`src/rtl/fifo_pkg.sv`:
```
// Shared definitions for the FIFO read-side stream controller and its skid buffer.
package fifo_pkg;

    localparam logic [1:0] ST_IDLE  = 2'd0;
    localparam logic [1:0] ST_RUN   = 2'd1;
    localparam logic [1:0] ST_DRAIN = 2'd2;

    localparam int unsigned DEFAULT_DATA_WIDTH = 8;
    localparam int unsigned READ_LATENCY       = 1;

    // Words committed to the buffer after this edge; 3 bits so occ + inflight - pop never wraps.
    function automatic logic [2:0] credit_sum(input logic [1:0] occ,
                                              input logic       inflight,
                                              input logic       pop);
        return {1'b0, occ} + {2'b00, inflight} - {2'b00, pop};
    endfunction

endpackage

```
`src/rtl/fifo_skid_buffer.sv`:
```
// Two-entry output buffer: head is the registered stream word, tail absorbs one extra capture.
module fifo_skid_buffer
    import fifo_pkg::*;
#(
    parameter int unsigned DATA_WIDTH = DEFAULT_DATA_WIDTH
) (
    input  logic                  clock,
    input  logic                  reset_n,
    input  logic                  push,
    input  logic [DATA_WIDTH-1:0] push_data,
    input  logic                  pop,
    output logic [DATA_WIDTH-1:0] head_data,
    output logic [1:0]            occ
);

    logic [DATA_WIDTH-1:0] head_q, head_d;
    logic [DATA_WIDTH-1:0] tail_q, tail_d;
    logic [1:0]            occ_q, occ_d;

    always_comb begin
        head_d = head_q;
        tail_d = tail_q;
        occ_d  = occ_q;
        unique case ({push, pop})
            2'b10: begin
                if (occ_q == 2'd0) head_d = push_data;
                else               tail_d = push_data;
                occ_d = occ_q + 2'd1;
            end
            2'b01: begin
                head_d = tail_q;
                occ_d  = occ_q - 2'd1;
            end
            2'b11: begin
                // Pop never happens on an empty buffer, so occ is 1 or 2 here.
                if (occ_q == 2'd2) begin
                    head_d = tail_q;
                    tail_d = push_data;
                end else begin
                    head_d = push_data;
                end
            end
            default: ;
        endcase
    end

    always_ff @(posedge clock or negedge reset_n) begin
        if (!reset_n) begin
            head_q <= '0;
            tail_q <= '0;
            occ_q  <= '0;
        end else begin
            head_q <= head_d;
            tail_q <= tail_d;
            occ_q  <= occ_d;
        end
    end

    assign head_data = head_q;
    assign occ       = occ_q;

endmodule

```
`src/rtl/fifo_stream_reader.sv`:
```
// Read-side controller for the synchronous FIFO: issues read_en against buffer credit,
// captures words one cycle later and re-presents them on a valid/ready stream.
module fifo_stream_reader
    import fifo_pkg::*;
#(
    parameter int unsigned DATA_WIDTH  = DEFAULT_DATA_WIDTH,
    parameter int unsigned COUNT_WIDTH = 16
) (
    input  logic                   clock,
    input  logic                   reset_n,
    input  logic                   enable,
    input  logic                   fifo_empty,
    output logic                   read_en,
    input  logic [DATA_WIDTH-1:0]  fifo_data,
    output logic                   out_valid,
    output logic [DATA_WIDTH-1:0]  out_data,
    input  logic                   out_ready,
    output logic                   busy,
    output logic [COUNT_WIDTH-1:0] words_read
);

    logic [1:0]             state_q, state_d;
    logic                   inflight_q, inflight_d;
    logic [COUNT_WIDTH-1:0] words_read_q, words_read_d;
    logic [1:0]             occ;
    logic [DATA_WIDTH-1:0]  head_data;
    logic                   pop;
    logic [2:0]             credit;

    assign pop       = out_valid && out_ready;
    assign credit    = credit_sum(occ, inflight_q, pop);
    assign read_en   = (state_q == ST_RUN) && !fifo_empty && (credit < 3'd2);
    assign out_valid = (occ != 2'd0);
    assign out_data  = head_data;
    assign busy      = (state_q != ST_IDLE);

    fifo_skid_buffer #(
        .DATA_WIDTH (DATA_WIDTH)
    ) u_skid (
        .clock     (clock),
        .reset_n   (reset_n),
        .push      (inflight_q),
        .push_data (fifo_data),
        .pop       (pop),
        .head_data (head_data),
        .occ       (occ)
    );

    always_comb begin
        state_d      = state_q;
        inflight_d   = read_en;
        words_read_d = words_read_q + {{(COUNT_WIDTH-1){1'b0}}, pop};
        unique case (state_q)
            ST_IDLE:  if (enable) state_d = ST_RUN;
            ST_RUN:   if (!enable) state_d = ST_DRAIN;
            ST_DRAIN: begin
                if (enable)                               state_d = ST_RUN;
                else if (!inflight_q && (occ == 2'd0))    state_d = ST_IDLE;
            end
            default:  state_d = ST_IDLE;
        endcase
    end

    always_ff @(posedge clock or negedge reset_n) begin
        if (!reset_n) begin
            state_q      <= ST_IDLE;
            inflight_q   <= 1'b0;
            words_read_q <= '0;
        end else begin
            state_q      <= state_d;
            inflight_q   <= inflight_d;
            words_read_q <= words_read_d;
        end
    end

    assign words_read = words_read_q;

endmodule

```
`config.mk`:
```
export PLATFORM = ihp-sg13g2
export DESIGN_NAME = fifo_stream_reader
export DESIGN_NICKNAME = d
export VERILOG_FILES = /design/src/rtl/fifo_pkg.sv /design/src/rtl/fifo_skid_buffer.sv /design/src/rtl/fifo_stream_reader.sv
export SDC_FILE = /design/constraint.sdc
export NUM_CORES = 1
export LEC_CHECK = 0
export BUFFER_PORTS_ARGS = -buffer_cell sg13g2_buf_4
export CORE_ASPECT_RATIO = 1.1
export CORE_MARGIN = 18
export CORE_UTILIZATION = 30
export CTS_BUF_LIST = sg13g2_buf_16
export CTS_CLUSTER_DIAMETER = 150
export DETAILED_ROUTE_END_ITERATION = 6
export GPL_ROUTABILITY_DRIVEN = 0
export PLACE_DENSITY = 0.5
export SETUP_SLACK_MARGIN = 0.05
export SLEW_MARGIN = 20
export SYNTH_ARGS = -nofsm -noshare
export SYNTH_HDL_FRONTEND = slang
export SYNTH_SLANG_ARGS = --single-unit
```
`constraint.sdc`:
```
create_clock -name clock -period 1.3 [get_ports clock]
set_clock_uncertainty 0.1 [all_clocks]
set_input_delay 0.195 -clock clock [delete_from_list [all_inputs] [get_ports clock]]
set_output_delay 0.195 -clock clock [all_outputs]
set_load 0.01 [all_outputs]
```
==> results of run 1 <==
-- synthesized netlist by cell type --
cell type | number | area share [%]
dfrbpq_1 | 37 | 61
mux2_1 | 24 | 15
xnor2_1 | 13 | 6.4
nand2_1 | 6 | 1.5
a21oi_1 | 5 | 1.5
inv_1 | 5 | 0.92
nand3_1 | 5 | 1.5
o21ai_1 | 5 | 1.5
buf_1 | 4 | 0.98
xor2_1 | 4 | 2.0
nand4_1 | 3 | 1.1
nor2b_1 | 3 | 0.92
nor3_1 | 3 | 0.92
and2_1 | 2 | 0.61
nor2_1 | 2 | 0.49
and3_1 | 1 | 0.43
and4_1 | 1 | 0.49
buf_4 | 1 | 0.49
nand2b_1 | 1 | 0.31
nand3b_1 | 1 | 0.43
nor4_2 | 1 | 0.73
or2_1 | 1 | 0.31
or2_2 | 1 | 0.37
or3_2 | 1 | 0.49
-- per-layer routing --
| layer | share of wire, % | routed length [um] |
|---|---|---|
| Metal3 | 45 | 2260 |
| Metal4 | 0.039 | 2 |
| Metal2 | 55 | 2810 |
| Metal5 | 0 | 0 |
-- worst max-delay path, stage by stage (launching register included) --
cell,delay (ps)
dfrbpq_1,190
buf_2,110
o21ai_1,90
a21oi_1,110
nor3_2,100
buf_4,120
-- layout make-up --
class,instances,area [um^2],area share (%)
timing repair buffer,52,671,16.7
sequential,37,1810,45.0
inverter,5,27.2,0.675
clock inverter,3,16.3,0.405
multi-input combinational,83,1090,27.1
clock buffer,9,408,10.1
-- worst paths after layout --
path / start / depth (start not counted) / slack [ps] / endpoint
worst max-delay path: u_skid.occ[0]$_DFFE_PN0P_ / 5 / 130 / read_en
worst min-delay path: enable / 2 / 60 / state_q[1]$_DFFE_PN0P_
worst max register to register: u_skid.occ[1]$_DFFE_PN0P_ / 5 / 150 / u_skid.head_data[0]$_DFFE_PN0P_
worst min register to register: words_read[15]$_DFF_PN0_ / 1 / 180 / words_read[15]$_DFF_PN0_
max in group asynchronous: reset_n / 2 / 660 / words_read[6]$_DFF_PN0_
min in group asynchronous: reset_n / 1 / 140 / u_skid.head_data[0]$_DFFE_PN0P_
-- registers in the layout, summed over array words and instances, names as in the netlist --
register,count
state_q,2
u_skid.occ,2
u_skid.tail_q,8
u_skid.head_data,8
words_read,16
inflight_q,1
-- timing repair --
item,in CTS,in global routing
endpoints found under the setup margin,0,3
hold buffers,0,0
resized for setup,0,4
-- per-stage QoR --
step / hold slack [ps] / std cells / cell area, um^2
after floorplan: 148 / 130 / 2970
after detailed placement: 176 / 177 / 3590
after global placement: 180 / 177 / 3590
final: 61.0 / 189 / 4030
after global routing: 55.1 / 189 / 4030
after CTS: 46.2 / 189 / 4020
-- power by group through the flow --
| stage | Clock, mW | Combinational (mW) | Sequential, mW |
|---|---|---|---|
| global route | 1.46 | 0.748 | 2.16 |
| CTS | 1.42 | 0.703 | 2.13 |
| global placement | 0 | 0.694 | 2.13 |
| floorplan | 0 | 0.299 | 2.15 |
| detailed placement | 0 | 0.696 | 2.14 |
| finish | 1.39 | 0.685 | 2.13 |
-- cell families (layout without fill, tap and decap cells) --
group                     after synthesis  count (layout)  synth area share [%]
xor gates and xnor gates               17              17                  8.31
AOI/OAI and AO/OA                      10              10                  3.05
muxes                                  24              24                  14.7
DFF                                    37              37                  61.0
and+or+nand+nor                        32              32                  10.6
buffers and inverters                  10              69                  2.38
==> flow_summary.toml, run 1 <==
[global_routing]
antenna_found_initial = 0
metal4_usage_pct = 0
use_metal2_pct = 11.3
grt_pass1_vias = 1211
busiest_layer = "Metal2"
overflow = 0
grt_max_degree = 9
grt_pass1_wl_um = 8160
use_metal3_pct = 6.59
track_usage_pct = 4.31

[clock_tree]
cts_tree = "done"
cts_setup_buffers = 0
path_clk_slew_ps = 20
cts_sinks = 37
insertion_delay_ps = 160
numCtsBuffers = 9
clk_path_buf_depth = 2
cts-root-buf = "buf_16"
htreeDepth = 3

[power]
seqPwrFrac_pct = 50.6
p_sw_uw = 761
static-leakage-power_nw = 384
p_clk_share_pct = 33.1
power_mw = 4.20
p_int_mw = 3.44
peakVddDrop_v = 0.00641
swShare_pct = 18.1
p_per_area_mw_per_mm2 = 1040
combPwrFrac_pct = 16.3

[final_layout]
final_nets = 201
num_antenna_cells = 0
layout_common_cells = "39 x buf_4, 37 x dfrbpq_1, 24 x mux2_1, 13 x xnor2_1, 9 x buf_16"
drive_above_1_share_pct = 30.7
layout_commonest_cell = "buf_4"
final_core_util_pct = 41.8
fill_cells = 575
area_growth_pct = 35.7

[die]
taps = 0
core_mm2 = 0.00965
start_util_pct = 30.8
die_area_mm2 = 0.0184
die_h_um = 140
die_w_um = 131
num_rows = 27
ios = 40

[critical_path]
worst_setup_path_end_kind = "primary output"
worst-endpoint-required_ps = 1000
crit_type = "reg2out"
cp.arrival_ps = 870
cp_max_fo = 6
start_kind = "register"

[placed_design]
hpwl_um = 3860
dpl_worst_slack_ps = 128
port_buffers = 39

[sta]
setup_viol = 0
grt_setup_unrepaired = "true"
hold_violations = 0
fin_crit_sh_pct = 89.8
tns_ps = 0
max_freq_ghz = 0.856
setup_ws_ps = 132
tightest_slew_ps = 236
fin_crit_ps = 1170
maxSlewViolCount = 0
drv_fanout = 0
max_slew_margin_pct = 90.6

[route]
drt_iter0_markers = 53
ant_nets = 0
wirelength_um = 5080
avgViaCountPerCell = 5.76
avgRoutedWirePerCell_um = 26.9
drc = 0
first_pass_iters = 3
via_count = 1089

[yosys]
syn_nets = 143
syn_avg_cell_area_um2 = 22.8
yosysWarnings = 1
synthCells = 130
yosysSeqAreaShare_pct = 61.0
synth_area_mm2 = 0.00297
yosysUniqueCellTypes = 24
ys_ff_latch = 37

[outcome]
status = "completed"

[min_path]
hold_class = "in2reg"

[run]
maxCapViolCount = 0
No activity file was read; power rests on OpenSTA's default activity.
==> run 2, diff against run 1 <==
- ABC_AREA: not set -> 1
==> flow_summary.toml, run 2 <==
[clock_tree]
holdBufCountCts = 0
cts_sinks = 37
insertion_delay_ps = 160
clk_path_buf_depth = 2
path_clk_slew_ps = 20
cts-root-buf = "buf_16"
cts_tree = "done"
numCtsBuffers = 9
htreeDepth = 3

[sta]
max_freq_ghz = 0.671
hold_violations = 0
fin_crit_ps = 1490
tns_ps = -746
maxSlewViolCount = 0
drv_fanout = 0
setup_ws_ps = -191
max_slew_margin_pct = 91.5
fin_crit_sh_pct = 115
setup_viol = 5
tightest_slew_ps = 214
grt_setup_unrepaired = "true"

[final_layout]
layout_common_cells = "39 x buf_4, 34 x dfrbpq_1, 30 x buf_1, 29 x inv_1, 27 x nor2_1"
final_nets = 266
area_growth_pct = 42.8
num_antenna_cells = 0
largest_reg_flops = 16
postLayoutCellArea_mm2 = 0.00423
drive_above_1_share_pct = 25.2
layout_commonest_cell = "buf_4"

[yosys]
yosysUniqueCellTypes = 17
synth.largest_area_cell = "dfrbpq_1"
synth_most_common_cell = "dfrbpq_1"
syn_nets = 184
synthCells = 171
yosysSeqAreaShare_pct = 61.2
syn_avg_cell_area_um2 = 17.3
yosysWarnings = 1
ys_ff_latch = 37
synth_area_mm2 = 0.00296
synth_ff_type = "dfrbpq_1"
synth_top_area_share_pct = 61.2
synth_area_leaders = "dfrbpq_1 61%, nor2_1 6.9%, o21ai_1 6.4%"
ys_top_cells_by_count = "37 x dfrbpq_1, 28 x nor2_1, 23 x inv_1"

[route]
wirelength_um = 5190
first_pass_iters = 4
ant_nets = 0
via_count = 1285
avgViaCountPerCell = 4.98
drt_iter0_markers = 41
drc = 0
avgRoutedWirePerCell_um = 20.1

[placed_design]
placed_cell_area_mm2 = 0.00372
port_buffers = 39
hpwl_um = 4040

[min_path]
hold_class = "in2reg"
hp-start = "enable"
holdPathEnd = "state_q[1]$_DFFE_PN0P_"
min_path_cells = 2

[die]
die_w_um = 131
start_util_pct = 30.8
die_area_mm2 = 0.0183
ios = 40
num_rows = 27
die_h_um = 140
taps = 0
core_mm2 = 0.00960

[critical_path]
r2r_slack_ps = -190
r2r_cells = 11
startpoint = "u_skid.occ[1]$_DFFE_PN0P_"
start_kind = "register"
worst-endpoint-required_ps = 1240
cp.arrival_ps = 1430
r2r-start = "u_skid.occ[1]$_DFFE_PN0P_"
cp_max_fo = 3
worst_setup_path_end_kind = "register"
r2r_end = "words_read[15]$_DFF_PN0_"
crit_type = "reg2reg"

[power]
static-leakage-power_nw = 363
peakVddDrop_v = 0.00871
p_per_area_mw_per_mm2 = 1090

[outcome]
violations = "negative setup slack"
status = "finished, violations left"

[global_routing]
track_usage_pct = 4.39
overflow = 0
grt_max_degree = 9
grt_pass1_vias = 1441
antenna_found_initial = 0
grt_pass1_wl_um = 8670

[run]
maxCapViolCount = 0
run 2: cell count changes in the layout (fill, tap and decap cells not counted), moves of 8 or more:
cell,previous run,this run
o21ai_1,5,21
buf_1,7,30
a21oi_1,5,14
inv_1,8,29
xnor2_1,13,5
nor2_1,2,27
mux2_1,24,0
run 2: metal layers:
layer	global-route usage, %	wire length [um]	part of all wire, %
Metal5	0	0	0
Metal4	0	44	0.85
Metal2	11.2	2720	52
Metal3	6.97	2430	47
run 2: worst max-delay path, cell delays in order, from the launching register on:
cell	delay, ps
dfrbpq_2	190
nor2_2	50
nor3_2	100
nand4_1	160
nor3_2	100
nand3_1	120
nor3_2	100
nand3_1	110
buf_1	100
nor3_2	110
nand3_1	90
nand2_1	50
run 2: final cells by class:
class,instances,area [um^2]
Clock buffer,9,408
Clock inverter,7,38.1
Inverter,24,138
Sequential cell,37,1820
Fill cell,600,5370
Timing Repair Buffer,75,838
Multi-Input combinational cell,106,987
run 2: how the worst max path moves through the flow:
stage / to / slack, ps / depth (start not counted)
after floorplan: words_read[15]$_DFF_PN0_ / -410 / 10
after global placement: words_read[15]$_DFF_PN0_ / -230 / 11
after detailed placement: words_read[15]$_DFF_PN0_ / -250 / 11
after CTS: words_read[15]$_DFF_PN0_ / -170 / 11
after global routing: words_read[15]$_DFF_PN0_ / -360 / 11
final: words_read[15]$_DFF_PN0_ / -190 / 11
run 2: report_power, final:
group	total (mW)	switching [mW]	internal, mW
combinational	1.00	0.488	0.516
clock	1.42	0.398	1.02
sequential	2.18	0.123	2.06
total	4.61	1.01	3.60
run 2: metrics by stage:
stage          util [%]  hold slack (ps)  cells  worst slack (ps)  total power, mW
3_5_place_dp       38.8              164    236              -247             3.19
6_report           44.0             62.0    258              -191             4.61
3_3_place_gp       38.8              161    236              -230             3.18
2_1_floorplan         -              146    171              -406             2.65
5_1_grt            44.0             53.3    258              -361             4.85
4_1_cts            43.5             53.5    253              -165             4.63
run 2: cells by family after synthesis:
kind of cell / Yosys count / synth area share [%]
buf+inv: 28 / 5.58
simple gates: 60 / 17.1
compound gates: 35 / 10.7
xor+xnor: 11 / 5.39
flops: 37 / 61.2
run 2: timing repair:
| action | in CTS | in global routing |
|---|---|---|
| resized for setup | 1 | 7 |
| endpoints found under the setup margin | 8 | 16 |
| setup buffers | 1 | 5 |
| pin swaps | 1 | 2 |
==> run 3, diff against run 2 <==
- PLACE_DENSITY: 0.5 -> 0.49
- SYNTH_HIERARCHICAL: not set -> 1
==> flow_summary.toml, run 3 <==
[global_routing]
overflow = 0
grt_max_degree = 9
grt_pass1_wl_um = 9560
grt_pass1_vias = 1591
track_usage_pct = 4.65
antenna_found_initial = 0

[placed_design]
placed_cells = 256
hpwl_um = 4320
dpl_worst_slack_ps = -274
port_buffers = 39

[yosys]
synth_area_leaders = "dfrbpq_1 58%, nand2_1 8.6%, nand3_1 6.6%"
syn_nets = 203
synthCells = 190
syn_avg_cell_area_um2 = 16.5
synth_area_mm2 = 0.00314
ys_ff_latch = 37
synth_top_area_share_pct = 57.7
ys_top_cells_by_count = "37 x dfrbpq_1, 37 x nand2_1, 29 x inv_1"
yosysWarnings = 4
synth_ff_type = "dfrbpq_1"
yosysUniqueCellTypes = 22
synth.largest_area_cell = "dfrbpq_1"
yosysSeqAreaShare_pct = 57.7

[final_layout]
layout_common_cells = "40 x buf_4, 37 x nand2_1, 34 x inv_1, 34 x dfrbpq_1, 31 x buf_1"
final_nets = 285
num_antenna_cells = 0
largest_reg_flops = 16
area_growth_pct = 39.9
instances_no_fill = 276
drive_above_1_share_pct = 25.0
layout_commonest_cell = "buf_4"

[die]
start_util_pct = 30.6
ios = 40
die_w_um = 134
die_area_mm2 = 0.0191
taps = 0
num_rows = 28
core_mm2 = 0.0103
die_h_um = 143

[sta]
tightest_slew_ps = 225
grt_setup_unrepaired = "true"
drv_fanout = 0
fin_crit_sh_pct = 111
setup_ws_ps = -138
setup_viol = 5
hold_violations = 0
max_slew_margin_pct = 91.0
fin_crit_ps = 1440
maxSlewViolCount = 0
max_freq_ghz = 0.695

[critical_path]
start_kind = "register"
critPathTopFamily = "simple AND/OR/NAND/NOR gates"
crit_type = "reg2reg"
r2r_end = "words_read[15]$_DFF_PN0_"
cp_cell_sequence = "inv_2, nor3_2, nand4_1, nor3_2, nand3_1, nor3_2, nand3_1, nor2_1, nand3_1, nand2_1, nand2_1"
worst-endpoint-required_ps = 1240
cp.arrival_ps = 1380
cp_max_fo = 3
cp.buffers_inverters = 1
worst_setup_path_end_kind = "register"
worst-path-stages = 11
r2r_cells = 11
r2r_slack_ps = -140
startpoint = "words_read[0]$_DFF_PN0_"
slowest_stage = "dfrbpq_2"
max_stage_delay_ps = 180
critPathCapture = "words_read[15]$_DFF_PN0_"
r2r-start = "words_read[0]$_DFF_PN0_"

[clock_tree]
cts_tree = "done"
htreeDepth = 3
clk_path_buf_depth = 2
cts_sinks = 37
holdBufCountCts = 0
cts-root-buf = "buf_16"
numCtsBuffers = 9
insertion_delay_ps = 160
path_clk_slew_ps = 20

[min_path]
min_path_cells = 3
hold_class = "in2reg"

[power]
static-leakage-power_nw = 395
peakVddDrop_v = 0.00662
p_per_area_mw_per_mm2 = 1090

[outcome]
violations = "negative setup slack"
status = "finished, violations left"

[route]
wirelength_um = 5630
drc = 0
ant_nets = 0
avgRoutedWirePerCell_um = 20.4
first_pass_iters = 4
avgViaCountPerCell = 4.94
via_count = 1363
drt_iter0_markers = 58

[run]
maxCapViolCount = 0
## run 3: changes by cell type in the layout (fill, tap and decap cells not counted), moves of 2 or more
| cell | previous run | this run |
|---|---|---|
| xnor2_1 | 5 | 7 |
| o21ai_1 | 21 | 13 |
| inv_1 | 29 | 34 |
| nand3_1 | 6 | 23 |
| nand2_1 | 13 | 37 |
| a21oi_1 | 14 | 4 |
| nor2_1 | 27 | 10 |
| inv_2 | 1 | 3 |
| nand2_2 | 0 | 3 |
| buf_2 | 6 | 1 |
## run 3: logic make-up (layout without fill, tap and decap cells)
| group | count (synthesis) | count (layout) | share of synthesized area, % |
|---|---|---|---|
| XOR/XNOR | 12 | 12 | 5.55 |
| AO/OA/AOI/OAI | 17 | 17 | 4.91 |
| AND/OR/NAND/NOR | 89 | 89 | 24.4 |
| buffers and inverters | 35 | 121 | 7.40 |
| flip-flops | 37 | 37 | 57.7 |
## run 3: worst min-delay path, delay by kind of cell
| kind | cells | cell delay, ps |
|---|---|---|
| compound gates | 1 | 30 |
| buf+inv | 2 | 100 |
## run 3: worst min path at each step
stage | startpoint | endpoint
final | enable | state_q[0]$_DFFE_PN0P_
after global routing | enable | state_q[0]$_DFFE_PN0P_
after CTS | enable | state_q[0]$_DFFE_PN0P_
after detailed placement | u_skid/tail_q[3]$_DFFE_PN0P_ | u_skid/tail_q[3]$_DFFE_PN0P_
after global placement | u_skid/tail_q[6]$_DFFE_PN0P_ | u_skid/tail_q[6]$_DFFE_PN0P_
after floorplan | u_skid/tail_q[1]$_DFFE_PN0P_ | u_skid/tail_q[1]$_DFFE_PN0P_
## run 3: timing repair
item                                    4_1_cts  5_1_grt
pin swaps                                     2        2
setup buffers                                10        2
gates resized for setup                       3        1
endpoints found under the setup margin       14       10
## run 3: per-stage QoR
stage          cell area [um^2]  hold WS [ps]  setup TNS (ps)  utilization [%]  total power, mW
5_1_grt                    4390          86.4           -1470             42.8             5.06
3_3_place_gp               3910           182            -990             38.1             3.37
6_report                   4390          93.1            -494             42.8             4.78
3_5_place_dp               3910           184           -1210             38.1             3.39
4_1_cts                    4430          83.4            -873             43.1             4.85
2_1_floorplan              3140           167           -2050                -             2.82
## run 3: layout make-up
| type | instances | area (um^2) |
|---|---|---|
| clock inverter | 6 | 32.7 |
| multi-input combinational | 118 | 1100 |
| sequential | 37 | 1820 |
| clock buffer | 9 | 408 |
| timing repair buffer | 73 | 838 |
| fill | 650 | 5870 |
| inverter | 33 | 196 |
## run 3: report_power, final
group | switching (mW) | internal (mW) | total, mW
clock | 0.388 | 1.02 | 1.41
sequential | 0.133 | 2.10 | 2.23
combinational | 0.563 | 0.585 | 1.15
total | 1.08 | 3.70 | 4.78
## run 3: metal layers
metal / share of wire [%] / GRT usage, % / wire (um) / vias to the layer above
Metal5: 0 / 0 / 0 / -
Metal4: 0.23 / 0 / 13 / 0
Metal3: 46 / 7.75 / 2590 / 2
Metal2: 54 / 11.3 / 3030 / 565
Metal1: - / - / - / 796
